### src/rtl/gpin_ctrl.sv
// General-purpose input controller: synchronises and debounces the input bus,
// then latches enabled rising/falling edges as W1C pending flags behind one irq.
module gpin_ctrl #(
  parameter int WIDTH      = 32,
  parameter int DIV_W      = 16,
  parameter int STABLE_CNT = 4
) (
  input  logic             clk,
  input  logic             rst_n,
  input  logic [WIDTH-1:0] gpin,
  input  logic [DIV_W-1:0] tick_div,
  input  logic [WIDTH-1:0] rise_en,
  input  logic [WIDTH-1:0] fall_en,
  input  logic [WIDTH-1:0] irq_clr,
  output logic [WIDTH-1:0] state,
  output logic [WIDTH-1:0] pending,
  output logic             irq,
  output logic             sample_stb
);

  localparam logic [3:0]       LAST    = 4'(STABLE_CNT - 1);
  localparam logic [DIV_W-1:0] CNT_ONE = {{(DIV_W-1){1'b0}}, 1'b1};

  logic [WIDTH-1:0]      sync1;
  logic [WIDTH-1:0]      sync2;
  logic [DIV_W-1:0]      cnt;
  logic [WIDTH-1:0][3:0] dcnt;
  logic [WIDTH-1:0][3:0] dcnt_next;
  logic [WIDTH-1:0]      state_next;
  logic [WIDTH-1:0]      rise;
  logic [WIDTH-1:0]      fall;
  logic [WIDTH-1:0]      pending_next;

  always_ff @(posedge clk or negedge rst_n) begin
    if (!rst_n) begin
      sync1 <= '0;
      sync2 <= '0;
    end else begin
      sync1 <= gpin;
      sync2 <= sync1;
    end
  end

  // Compare with >= so lowering tick_div below cnt ticks at once instead of wrapping.
  always_ff @(posedge clk or negedge rst_n) begin
    if (!rst_n) begin
      cnt        <= '0;
      sample_stb <= 1'b0;
    end else if (cnt >= tick_div) begin
      cnt        <= '0;
      sample_stb <= 1'b1;
    end else begin
      cnt        <= cnt + CNT_ONE;
      sample_stb <= 1'b0;
    end
  end

  // A bit flips only after STABLE_CNT consecutive ticks disagreeing with its state.
  always_comb begin
    state_next = state;
    dcnt_next  = dcnt;
    if (sample_stb) begin
      for (int i = 0; i < WIDTH; i++) begin
        if (sync2[i] == state[i]) begin
          dcnt_next[i] = 4'd0;
        end else if (dcnt[i] == LAST) begin
          state_next[i] = ~state[i];
          dcnt_next[i]  = 4'd0;
        end else begin
          dcnt_next[i] = dcnt[i] + 4'd1;
        end
      end
    end
  end

  always_comb begin
    rise         = state_next & ~state;
    fall         = ~state_next & state;
    pending_next = (pending & ~irq_clr) | (rise & rise_en) | (fall & fall_en);
  end

  always_ff @(posedge clk or negedge rst_n) begin
    if (!rst_n) begin
      state   <= '0;
      dcnt    <= '0;
      pending <= '0;
      irq     <= 1'b0;
    end else begin
      state   <= state_next;
      dcnt    <= dcnt_next;
      pending <= pending_next;
      irq     <= |pending_next;
    end
  end

endmodule
### config.mk
export PLATFORM = asap7
export DESIGN_NAME = gpin_ctrl
export DESIGN_NICKNAME = d
export VERILOG_FILES = /design/src/rtl/gpin_ctrl.sv
export SDC_FILE = /design/constraint.sdc
export NUM_CORES = 1
export LEC_CHECK = 0
export BUFFER_PORTS_ARGS = -buffer_cell BUFx4_ASAP7_75t_R
export CAP_MARGIN = 20
export CORE_MARGIN = 1.5
export CORE_UTILIZATION = 60
export CORNER = TC
export CTS_BUF_LIST = BUFx4_ASAP7_75t_R BUFx8_ASAP7_75t_R
export CTS_CLUSTER_SIZE = 16
export DETAILED_ROUTE_END_ITERATION = 16
export PLACE_DENSITY = 0.85
export SETUP_SLACK_MARGIN = 50.0
export SYNTH_ARGS = -nofsm -noshare
export SYNTH_HDL_FRONTEND = slang
export SYNTH_SLANG_ARGS = --single-unit
export TNS_END_PERCENT = 10
### constraint.sdc
# times in ps, capacitances in fF
create_clock -name clk -period 450 [get_ports clk]
set_input_delay 90 -clock clk [delete_from_list [all_inputs] [get_ports clk]]
set_output_delay 90 -clock clk [all_outputs]
set_load 2 [all_outputs]
# == Word-level counts from Yosys, hierarchy flattened ==
# Index checks and enable logic that the tools add are counted.
# Widths: inputs -> output; s select.
# word_totals
register_bits,274
input_bits,146
out_inout_bits,66
wordCells,311
# op_classes
addsub,33
magnitude_cmp,1
eq_ne,64
n_mux,131
bitwise,42
reduce_logical,1
# op_table
cell,count
$mux 4,64
$and 32x32->32,5
$add 4x1->4 const B,32
$eq 4x2->1 const B,32
$not 32->32,3
$mux 1,65
$or 32x32->32,2
$eq 1x1->1,32
$mux 32,1
$not 1->1,32
$reduce_or 32->1,1
$add 16x1->16 const B,1
$ge 16x16->1,1
$mux 16,1

# == Longest topological paths before layout ==
# Gate-level depths: netlist of run 1.
# logic_depth
ltp_word,9
depth_mapped,9
ltp_nobuf,6

# == Worst setup path before layout of run 1 ==
# OpenSTA, ideal clock, no wires.
# synth_path
path_kind,reg2reg
from,reg cnt[1]
to,reg cnt[15]
arrival_time_ps,339.3
setup_slack_ps,90.7
stages_incl_launch_ff,8
synth_period_minus_slack_ps,359.3
path_cell_list,DFFASRHQNx1 -> OR4x1 -> BUFx3 -> OR5x1 -> OR3x1 -> OR3x1 -> XOR2x2 -> AND3x2
# synth_via
elab_chain_cells,2
elab_cells_between_ends,3
# synth_lines
item,line,source
start: declaration,26,logic [DIV_W-1:0] cnt;
start signal: assignment,53,cnt <= cnt + CNT_ONE;
$add 16x1->16 / $ge 16x16->1 (equally long branches),"53, 49",
$mux 16 (*),49,end else if (cnt >= tick_div) begin
# Every way passes the cells marked *; elsewhere a longest branch is shown, timed or not.
# A chain may end at the register's enable or synchronous reset.

# == Worst setup path in the final report of run 1 ==
# layout_path
from,reg sample_stb
to,out sample_stb
# layout_lines
item,line,source
start: declaration,18,output logic sample_stb
start signal: assignment,48,sample_stb <= 1'b0;
start signal: assignment,51,sample_stb <= 1'b1;
start signal: assignment,54,sample_stb <= 1'b0;
# No word-level cell between the ends.

==> results.md, run 1 <==
Setup path:
- Data on the critical path is required at its endpoint by 360 ps.
- The endpoint class of the critical path is an output port.
- The biggest cell delay along the critical path is 71 ps.
- Along the worst path, the maximum fanout reaches 47.
- Traced cell by cell, the critical path runs through INVx3 > BUFx4.
- At the worst endpoint, the arrival time is 293 ps.
- Together, buffers and inverters on the worst path number 2.
- For this design, the slowest cell found on the critical path is DFFASRHQNx1.
- The cell type group with the largest total delay on the critical path is buffers and inverters.
- STA classifies the critical path startpoint as a register.
- The source of the worst register-to-register timing path is cnt[0].
- The launching instance or port of the critical path is sample_stb.
- By startpoint and endpoint, the worst setup path is classified as reg -> out.

Global routing:
- Global routing used between 9 and 10% of the available tracks.
- The global-route congestion overflow total is 0.
- The first global-routing pass estimated 6113 µm of wire.
- The number of global-route vias before repair is about 13000.
- The pin count of the biggest net entering global routing is 117.

Die:
- Measured along the y axis, the die boundary spans 21.15 µm.
- Once the floorplan was initialized, standard cells occupied between 60% and 70% of the core.
- The die covers 447.4 µm².
- The area of the core region is 322.4 µm².
- The row count is 66.
- The chip width is 21.15 µm.
- For this design the top-level I/O count stands at about 210.

Clock tree:
- Counting along the longest clock path gives a buffer depth of 3.
- The CTS tree is done.
- Clock-pin slew was measured on the worst setup and hold paths at between 15 and 20 ps.
- The post-CTS setup buffer count is 0.
- Clock latency on the worst-skew pair, taken at its later pin, is 94 ps.
- The tree is rooted in a BUFx4.
- The H-tree depth reported by CTS is 2.
- In this run, CTS created clock tree buffers numbering 34.
- For this design, the sink count on the clock tree is 274.

Pwr:
- The total power divided by cell area is 4909 nW/µm².
- The sequential share of power is 40.9%.
- In this run, the combinational gates consume approximately 12% of the power.
- The static leakage is 186.2 nW.
- The switching power summed over all nets is 0.3331 mW.
- The switching share of total power is 27.89%.
- The proportion of power drawn by the clock network is 47.4%.
- The total internal power is 0.8611 mW.
- The worst-case vdd ir drop is about 2200 µV.

STA:
- Setup repair after global routing could not meet its margin everywhere.
- The final-report max-slew violation count came to 0.
- Derived from the worst setup path, the maximum achievable clock frequency is 2610 MHz.
- The time the worst path needs with I/O delays and setup is 383.1 ps.
- In the post-route analysis, the smallest setup slack over all paths is 66.92 ps.
- Setup violations remaining at the end of the flow were counted as 0.
- In the finished design, the share of the clock period the worst path needs comes to a little under nine tenths.
- The number of endpoints with negative hold slack in the final report was 0.
- The final-layout setup total negative slack is 0 ps.
- For the pin with the worst max-slew slack, the measured transition is 146.4 ps.
- The worst clock skew is 6.673 ps.
- The worst pin sits at a relative slew slack of a little over half.

Run status:
- The run finished with clean final reports.

Synth:
- The unique cell type count in the Yosys netlist is 34.
- The share of synthesized area in the top cell type comes to 52.54%.
- Summing every instance area after synthesis gives approximately 200 µm².
- Of the synthesized area, sequential elements account for 52.54%.
- The count of yosys warnings during synthesis is 1.
- The number of cells produced by synthesis is 1321.
- The library cell with the highest instance count after synthesis is DFFASRHQNx1.
- Dividing the synthesized area by the synthesized cell count gives 0.1496 µm².
- In the synthesized netlist the async set-or-reset flop fraction comes to 100.0%.
- The synthesized design contains 274 register bits.
- In the synthesized netlist, the cells that appear most often are DFFASRHQNx1, INVx1, AO21x1, AND3x1, OAI21x1.
- After synthesis, the cell types taking the most area are DFFASRHQNx1, INVx1, OAI21x1.
- The cell accounting for the most synthesized area is DFFASRHQNx1.
- The dominant synthesized flop cell is DFFASRHQNx1.

Place:
- Summed over all nets, the half-perimeter wirelength after detailed placement is 2765 µm.
- The count of port buffers added during placement is 211.
- The final estimated routing congestion in global placement is 0.5552.
- The worst-case setup slack after placement is roughly 71 ps.
- The cell area after placement is ~230 µm².

Final layout:
- The post-route cell area is 243.3 µm².
- The antenna diode count is 0.
- The final layout contains 1987 nets.
- Cells with a size suffix above 1 make up 27.56% of the layout.
- The share of the core filled with cells is 75.48%.
- The area growth from synthesis to layout is 23.09%.

Route:
- The pre-antenna-repair detailed-routing pass consisted of 4 iterations.
- The average detailed-routed wire length per instance is 1.905 µm.
- After detailed routing, the number of remaining DRC violations is 0.
- In the routed layout, each cell is associated on average with a via count of 6.897.
- The routed layout has approximately 14000 vias.
- The number of violations reported at the end of detailed-routing iteration 0 is 307.
- The number of antenna-violating nets in the routed design is 0.
- The overall routed net length is 3784 µm.

Worst hold path:
- The tightest min-delay check is of the in -> async type.

Flow run:
- The number of max-capacitance violations reported is 0.
[worst register-to-register path: stages (launching register included)]
cell and delay (ps):
DFFASRHQNx1 80, OR4x1 66, OR5x1 68, OR3x1 47
OR3x1 39, XOR2x2 36, AND3x2 27
[layout make-up]
class                           instances  area (µm²)
Tie cell                              274       11.98
Clock buffer                           48       7.669
Inverter                              240       10.53
Multi-Input combinational cell        766       80.31
Tap cell                              132       3.849
Timing Repair Buffer                  251       25.00
Fill cell                            1541       79.04
Sequential cell                       274       103.9
Clock inverter                          1      0.1166
[placed cells by master (no fill, tap or decap)]
| cell | n |
|---|---|
| AND3x2 | 1 |
| BUFx8 | 39 |
| TIEHIx1 | 274 |
| INVx1 | 239 |
| OAI21x1 | 85 |
| AO22x1 | 17 |
| INVx6 | 1 |
| OR3x1 | 57 |
| OR4x1 | 22 |
| OA211x2 | 3 |
| NOR3x1 | 5 |
| AO221x1 | 3 |
| MAJx2 | 1 |
| BUFx4 | 220 |
| DFFASRHQNx1 | 274 |
| BUFx2 | 31 |
| OA21x2 | 70 |
| AND2x2 | 34 |
| NAND2x1 | 79 |
| AND4x1 | 19 |
| OA222x2 | 1 |
| NOR3x2 | 1 |
| OR2x2 | 25 |
| AOI21x1 | 10 |
| BUFx3 | 5 |
| OR5x1 | 6 |
| BUFx10 | 2 |
| OAI22x1 | 20 |
| AND5x1 | 13 |
| XNOR2x2 | 23 |
| AND3x1 | 92 |
| INVx3 | 1 |
| XOR2x2 | 38 |
| AO21x1 | 96 |
| NOR2x1 | 23 |
| AO32x1 | 9 |
| OA22x2 | 13 |
| BUFx6f | 2 |
[final timing paths]
check | endpoint | depth (start not counted) | slack (ps)
max | sample_stb | 2 | 67
min | cnt[1] | 1 | 5
max reg2reg | cnt[15] | 6 | 71
min reg2reg | sync2[30] | 1 | 44
max in group asynchronous | sync1[24] | 2 | 312
min in group clk | sync1[13] | 1 | 7
[flip-flops by register name, summed over array words and instances (netlist names)]
name,count
irq,1
sync1,32
dcnt,128
sample_stb,1
sync2,32
cnt,16
pending,32
state,32
[routing by layer]
layer / wire length, µm / vias up / GRT usage [%]
M6: 0 / 0 / 0
M4: 423 / 166 / 3.140
M3: 1932 / 928 / 20.79
M7: 0 / - / 0
M2: 1269 / 7442 / 22.10
M1: - / 5161 / -
M5: 158 / 0 / 2.726
[power groups by stage]
stage	registers (mW)	logic, mW	clock network (mW)
after CTS	0.489	0.134	0.571
after global routing	0.490	0.147	0.595
after detailed placement	0.499	0.133	0
after global placement	0.499	0.132	0
after floorplan	0.494	0.0803	0
final	0.489	0.139	0.566
[per-stage QoR]
stage	total power [mW]	hold WS (ps)	instances
finish	1.194	4.666	1986
global route	1.232	-0.3036	1986
CTS	1.194	0.9032	1955
detailed placement	0.6322	47.38	1906
global placement	0.6305	46.66	1906
floorplan	0.5741	46.63	1594
[logic make-up (layout without fill, tap and decap cells)]
family          after synthesis  count (layout)  synth area share (%)
fa+ha+maj                     1               1               0.06638
other cells                   1             274               0.02213
buf+inv                     280             540                 6.874
simple gates                377             377                 17.50
xor+xnor                     61              61                 4.949
flops                       274             274                 52.54
compound gates              327             327                 18.05
[what timing repair did]
action / in CTS / in global routing
setup endpoints to repair: 0 / 2
hold buffers: 0 / 31
endpoints found under the hold margin: 0 / 31
resized for setup: 0 / 1
Power figures use the tool's default switching activity.
==> run 2: changes to the inputs <==
--- a/config.mk
+++ b/config.mk
@@ -5,7 +5,7 @@
 export SDC_FILE = /design/constraint.sdc
 export NUM_CORES = 1
 export LEC_CHECK = 0
-export BUFFER_PORTS_ARGS = -buffer_cell BUFx4_ASAP7_75t_R
+export BUFFER_PORTS_ARGS = -buffer_cell BUFx2_ASAP7_75t_R
 export CAP_MARGIN = 20
 export CORE_MARGIN = 1.5
 export CORE_UTILIZATION = 60
@@ -15,6 +15,7 @@
 export DETAILED_ROUTE_END_ITERATION = 16
 export PLACE_DENSITY = 0.85
 export SETUP_SLACK_MARGIN = 50.0
+export SLEW_MARGIN = 20
 export SYNTH_ARGS = -nofsm -noshare
 export SYNTH_HDL_FRONTEND = slang
 export SYNTH_SLANG_ARGS = --single-unit
==> results.md, run 2 (synthesis gave the netlist of run 1 again) <==
STA:
- Setup repair after global routing left no endpoint under its margin.
- The clock arrives with 6.678 ps of skew.
- After layout, the minimum clock period comes to ~390 ps.
- Dividing the final minimum period by the clock period gives ~86%.
- The number of endpoints with negative hold slack in the final report was 1.
- Summed over all failing endpoints, the final setup total negative slack is 0 ps.
- The final-report max-slew violation count came to 0.
- Setup violations remaining at the end of the flow were counted as 0.
- The worst slack on hold paths is -0.6455 ps.
- Headroom to the max-slew limit came out at 37.64%.
- The transition time at the pin with the least slew margin is about 200 ps.
- For this run, the top clock speed supported by timing is 2581 MHz.

Clock tree:
- The number of clock buffers added by TritonCTS is 34.
- The number of buffers between clock root and the deepest sink is 3.
- The clock transition at the register clock pins on the worst setup and hold paths after CTS is 16 ps.
- CTS placed an instance of BUFx4 at the clock tree root.
- The clock insertion delay at the later pin of the skew report is roughly 93 ps.
- The CTS tree is done.
- The number of setup buffers added after CTS is 0.
- The H-tree was split into 2 levels.
- The tree built by TritonCTS fans out to 274 sinks.

Die:
- The count of pins on the block boundary is around 210.
- In this run the standard cell core region covers between 300 and 400 µm².
- The die covers 447.4 µm².
- The starting utilization of the core area is 61.32%.
- From left edge to right edge, the die measures about 21 µm.
- The row count is between 60 and 70.
- The die height is about 21 µm.

Final layout:
- After filler insertion, the fill cell instance count of the layout stands at 1565.
- In the layout the commonest cells are DFFASRHQNx1, TIEHIx1, BUFx2.
- The number of flip-flops in the largest register is 128.
- The post-route cell area is between 200 and 250 µm².
- The register with the most flip-flops in the final layout is dcnt.
- The footprint of the multi-input gates is 80.18 µm².
- The share of final-layout standard cells stronger than drive strength 1 is around 28%.
- Compared with the post-synthesis result, the final layout area differs by 20.59%.
- Across the whole layout, storage elements account for 103.9 µm².
- The net count reported at finish is between 1500 and 2000.
- The number of antenna diodes in the final layout is 0.

Worst hold path:
- The type of the tightest min-delay check is in -> async.

Place:
- At the end of routability-driven placement, the weighted congestion stood at 0.5546.
- The cell area after placement is around 230 µm².
- Input and output buffers added on the ports amount to 211.
- Once detailed placement completed, the half-perimeter wirelength came to 2805 µm.

Route:
- Dividing the detail-routed wire length by the instance count gives 1.913 µm.
- The number of violations reported at the end of detailed-routing iteration 0 is between 300 and 400.
- For this block, the routed nets add up to 3830 µm of wire.
- The pre-antenna-repair detailed-routing pass consisted of 3 iterations.
- The detail-routed via count per cell is 6.907.
- The number of vias after detailed routing is 13830.
- The number of antenna-violating nets in the routed design is 0.
- The count of unresolved DRC violations after routing is 0.

Global routing:
- The global-route congestion overflow total is 0.
- The first global-routing pass estimated 6181 µm of wire.
- Global routing used ~10% of the available tracks.
- The number of global-route vias before repair is 12840.
- The pin count of the biggest net entering global routing is 117.

Setup path:
- The worst setup path is captured at a register.
- STA puts the critical path data arrival time at between 400 and 500 ps.
- The critical setup path kind is reg -> reg.
- The worst register-to-register path has a setup slack of ~63 ps.
- The sort of element at the start of the critical path is a register.
- The source of the worst register-to-register timing path is sample_stb.
- The end of the worst register-to-register path is irq.
- Of all nets on the critical path, the largest fanout is between 100 and 150.
- Data on the critical path is required at its endpoint by 536 ps.
- The number of cell instances on the worst register-to-register path is 7.

Flow run:
- Max-cap violations in this run came to 0.

Pwr:
- VDD sags by at most 1689 µV.
- For this design the ratio of total power to cell area is 5023 nW/µm².
- The static leakage is roughly 170 nW.

Run status:
- The checks that failed: hold timing.
- The run finished, with violations left.
-- run 2: worst max path at each step --
stage                   end  slack [ps]  cells after the start  startpoint
floorplan           cnt[15]          91                      7      cnt[1]
global placement        irq          68                      7  sample_stb
detailed placement      irq          68                      7  sample_stb
CTS                     irq          64                      7  sample_stb
global route        cnt[15]          60                      6      cnt[0]
finish                  irq          63                      7  sample_stb
-- run 2: repair_timing --
item                                    CTS  global route
hold buffers                             32             5
endpoints found under the setup margin    0             1
endpoints found under the hold margin    32             5
resized for setup                         0             1
-- run 2: area by class of cell --
class                      count  share of cell area [%]
inverter                     240                   4.416
multi-input combinational    766                   33.63
tie                          274                   5.028
tap                          132                   1.615
clock inverter                 8                  0.3242
clock buffer                  49                   3.199
timing repair buffer         259                   8.214
sequential                   274                   43.57
-- run 2: report_power, final --
group	leakage, nW	switching (mW)	total, mW	internal, mW
logic	122	0.0667	0.128	0.0613
clock network	10.7	0.255	0.581	0.326
registers	41.2	0.0249	0.488	0.464
-- run 2: critical path, stage by stage (launching register included) --
cell and delay, ps:
DFFASRHQNx1 68, BUFx8 55, OR3x1 48, OR3x1 29
OAI22x1 16, OR4x1 41, OR5x1 51, OR4x1 37
-- run 2: through the flow --
| step | hold slack (ps) | total power [mW] | worst slack, ps | util (%) | instances |
|---|---|---|---|---|---|
| after floorplan | 46.63 | 0.5741 | 90.72 | - | 1594 |
| after global placement | 46.69 | 0.6181 | 68.13 | 70.50 | 1908 |
| after detailed placement | 47.04 | 0.6199 | 67.99 | 70.50 | 1908 |
| after CTS | 0.7926 | 1.199 | 63.55 | 73.83 | 1997 |
| after global routing | -4.144 | 1.234 | 60.37 | 73.95 | 2002 |
| final | -0.6455 | 1.197 | 62.56 | 73.95 | 2002 |
-- run 2: metal layers --
layer	vias up	global-route usage, %	wire length, µm
M7	-	0	0
M6	0	0	0
M5	0	2.690	148
M4	160	2.952	414
M3	878	21.12	1971
M2	7604	22.71	1296
M1	5186	-	-
==> run 3: changes to the inputs <==
--- a/config.mk
+++ b/config.mk
@@ -5,15 +5,16 @@
 export SDC_FILE = /design/constraint.sdc
 export NUM_CORES = 1
 export LEC_CHECK = 0
+export ABC_AREA = 1
 export BUFFER_PORTS_ARGS = -buffer_cell BUFx2_ASAP7_75t_R
 export CAP_MARGIN = 20
 export CORE_MARGIN = 1.5
-export CORE_UTILIZATION = 60
+export CORE_UTILIZATION = 54
 export CORNER = TC
 export CTS_BUF_LIST = BUFx4_ASAP7_75t_R BUFx8_ASAP7_75t_R
 export CTS_CLUSTER_SIZE = 16
 export DETAILED_ROUTE_END_ITERATION = 16
-export PLACE_DENSITY = 0.85
+export PLACE_DENSITY = 0.81
 export SETUP_SLACK_MARGIN = 50.0
 export SLEW_MARGIN = 20
 export SYNTH_ARGS = -nofsm -noshare
==> constraint.sdc (replaced) <==
# times in ps, capacitances in fF
create_clock -name clk -period 340 [get_ports clk]
set_input_delay 68 -clock clk [delete_from_list [all_inputs] [get_ports clk]]
set_output_delay 68 -clock clk [all_outputs]
set_load 2 [all_outputs]
==> results.md, run 3 <==
Pwr:
- The total power divided by cell area is 12270 nW/µm².
- The total internal power is 2.056 mW.
- The analysis attributes to cell leakage a power of between 150 and 200 nW.
- IR analysis of the VDD net gives a maximum drop of 3612 µV.
- Registers are responsible for 41.4% of the overall power.
- The switching share of total power is 35.67%.
- Summing internal, switching and leakage power gives about 3.2 mW.
- The share of total power dissipated in the clock network is between 20% and 30%.
- The switching power summed over all nets is 1.140 mW.
- Combinational logic burns 34.5% of the power.

Setup path:
- The setup check on the worst reg-to-reg path leaves a slack of 31 ps.
- Following the worst setup path forward leads to its endpoint at irq.
- The endpoint class of the critical path is a register.
- The worst register-to-register path begins at sample_stb.
- The launching instance or port of the critical path is sample_stb.
- For the worst flop-to-flop path, the logic depth is 10.
- The worst setup path is of the reg -> reg kind.
- Data arrives at the worst endpoint at 383 ps.
- STA puts the critical path data required time at 414 ps.
- The worst setup path is launched from a register.
- The largest fanout of any net on the critical path is 9.
- The end of the worst register-to-register path is irq.

Final layout:
- The number of filler cells placed in the layout is 1807.
- The register name with the most flops is dcnt.
- The library cell used most frequently in the layout, excluding fill and tap cells, is BUFx2.
- The top cell types in the final layout, fill and taps aside, are BUFx2, INVx1, DFFASRHQNx1, TIEHIx1, NOR2x1.
- The register with the most flip-flops in the layout has 128 of them.
- The antenna diode count is 0.
- The net count reported at finish is 2295.
- The share of the core filled with cells is 69.68%.
- The area growth from synthesis to layout is 26.13%.
- The share of final-layout standard cells stronger than drive strength 1 is 29.35%.

Synth:
- After synthesis, flip-flops and latches occupy about half of the total area.
- INVx1 is the most common cell in the netlist.
- The number of storage elements in the synthesis netlist is between 200 and 300.
- The count of yosys warnings during synthesis is 1.
- The cell accounting for the most synthesized area is DFFASRHQNx1.
- The unique cell type count in the Yosys netlist is 35.
- Averaged over all synthesized cells, the footprint is 0.1408 µm².
- The async set-reset flop share out of synthesis is 100.0%.
- Synthesis produced 1466 cells.
- The post-synthesis instance area is 206.4 µm².
- The dominant synthesized flop cell is DFFASRHQNx1.
- Ranked by total cell area, the synthesized netlist is headed by DFFASRHQNx1, NOR2x1, INVx1.
- The area share of the largest cell type after synthesis is 50.31%.
- The commonest cells after synthesis are INVx1, DFFASRHQNx1, NOR2x1, NAND2x1, OR3x1.

Place:
- Routability-driven placement finished with a final weighted congestion of 0.5585.
- The wire-length estimate of the detail-placed layout is 2942 µm.
- The worst-case setup slack after placement is 22.51 ps.
- The count of buffers added on input and output ports is 211.

Die:
- For this configuration, the core starts out at a cell density of a little under three fifths.
- From left edge to right edge, the die measures 22.55 µm.
- The total area inside the core boundary comes to 373.7 µm².
- The count of pins on the block boundary is 212.
- The die height is 22.55 µm.
- The floorplan has around 70 rows.
- The die covers 508.6 µm².

STA:
- The tightest hold path in the finished design has a slack of 6.142 ps.
- The final-layout setup total negative slack is 0 ps.
- Setup repair after global routing could not meet its margin everywhere.
- The number of endpoints with negative hold slack in the final report came to 0.
- Static timing analysis puts the maximum clock frequency at between 3000 and 4000 MHz.
- Once routing completed, OpenROAD measured the worst setup slack at between 30 and 40 ps.
- The transition time at the pin with the least slew margin is 147.4 ps.
- The worst pin sits at a relative slew slack of 53.95%.
- The final-report max-slew violation count came to 0.
- The smallest clock period supported by the final layout is computed as 308.8 ps.
- The ratio of final minimum period to clock period is 90.81%.
- Setup violations remaining at the end of the flow were counted as 0.
- The worst clock skew is 8.962 ps.

Route:
- The count of unresolved DRC violations after routing is 0.
- Summed over all nets, wire length on M3 after detailed routing comes to 2036 µm.
- The final layout contains routed wiring with a total length of 4109 µm.
- The M4 wire length is between 400 and 500 µm.
- The number of violations reported at the end of detailed-routing iteration 0 is 260.
- Using the TritonRoute via totals, the vias-per-cell ratio works out to 6.357.
- Across all layers, the routed design uses 14700 vias.
- The number of antenna-violating nets in the routed design is 0.
- The first-pass iteration count of the detailed router is 4.
- After detailed routing, the wire length on M2 is 1440 µm.
- Dividing the detail-routed wire length by the instance count gives 1.777 µm.

Run status:
- The run finished with clean final reports.

Clock tree:
- Counting the buffers created by CTS gives 35.
- The CTS tree is done.
- The H-tree was split into 2 levels.
- The clock insertion delay at the later pin of the skew report is 99 ps.
- The sink count of the clock tree is 274.
- The clock transition at the register clock pins on the worst setup and hold paths after CTS is 15 ps.
- In this run the clock root is driven by a BUFx4.
- The longest clock path from root to sink contains 3 buffers.

Global routing:
- The first-pass GRT wire length is 6548 µm.
- Entering global routing, the biggest net connects 55 pins.
- The total routing usage reported by global routing is 9.638%.
- The number of global-route vias before repair came to 13820.
- The global-route congestion overflow total is 0.

Worst hold path:
- The min-delay analysis places its worst path in the category in -> reg.
- The number of cells on the worst hold path is 4.

Flow run:
- The tool flagged a number of max-cap violations equal to 0.
## run 3: power by group through the flow
stage / Clock, mW / Combinational, mW / Sequential, mW
2_1_floorplan: 0 / 0.858 / 1.30
3_3_place_gp: 0 / 1.01 / 1.33
3_5_place_dp: 0 / 1.03 / 1.34
4_1_cts: 0.780 / 1.07 / 1.32
5_1_grt: 0.815 / 1.15 / 1.34
6_report: 0.772 / 1.10 / 1.32
## run 3: worst min-delay path by stage
stage / slack, ps / startpoint / to
5_1_grt: 0.05 / gpin[19] / sync1[19]
6_report: 6 / irq_clr[31] / pending[31]
3_3_place_gp: 47 / sync1[1] / sync2[1]
4_1_cts: 0.02 / gpin[8] / sync1[8]
2_1_floorplan: 47 / sync1[0] / sync2[0]
3_5_place_dp: 47 / sync1[8] / sync2[8]
## run 3: metal layers
metal  vias up  GRT usage, %  part of all wire [%]
M7           -             0                     0
M6           0             0                     0
M5           2         2.783                   4.2
M4         186         3.402                    11
M3         875         19.79                    50
M2        7980         21.25                    35
M1        5655             -                     -
## run 3: through the flow
stage	instance area, µm²	instances
finish	260.4	2312
CTS	257.1	2282
detailed placement	238.3	2091
global route	260.4	2312
global placement	238.3	2091
floorplan	218.5	1739
## run 3: cell families after synthesis
group                      Yosys count  share of synthesized area (%)
buffers and inverters              344                          7.811
AOI/OAI and AO/OA                  220                          12.09
DFF                                274                          50.31
xor gates and xnor gates            55                          4.280
other                                1                        0.02119
adders and majority gates            6                         0.4096
and+or+nand+nor                    566                          25.07
## run 3: layout make-up
class,count,area (µm²),area share [%]
clock buffers,51,7.757,2.979
multi-input cells,847,86.77,33.32
repair buffers,395,31.19,11.98
well taps,142,4.141,1.590
clock inverters,7,0.4520,0.1736
repair inverters,1,0.1021,0.03920
tie cells,274,11.98,4.603
flip-flops and latches,274,103.9,39.89
inverters,321,14.13,5.426
## run 3: what timing repair did
item	in CTS	in global routing
cloned	4	0
setup buffers	15	17
endpoints found under the setup margin	18	76
hold endpoints to repair	116	13
hold buffers	114	13
pin swaps	19	4
resized for setup	14	22
## run 3: worst max-delay path, stage by stage, from the launching register on
cell,delay (ps)
DFFASRHQNx1,77
BUFx6f,32
BUFx6f,23
OR3x1,34
NOR2x1,22
AOI21x1,19
NAND2x1,18
NOR2x1,14
NAND2x1,13
NOR2x1,16
NAND2x1,12
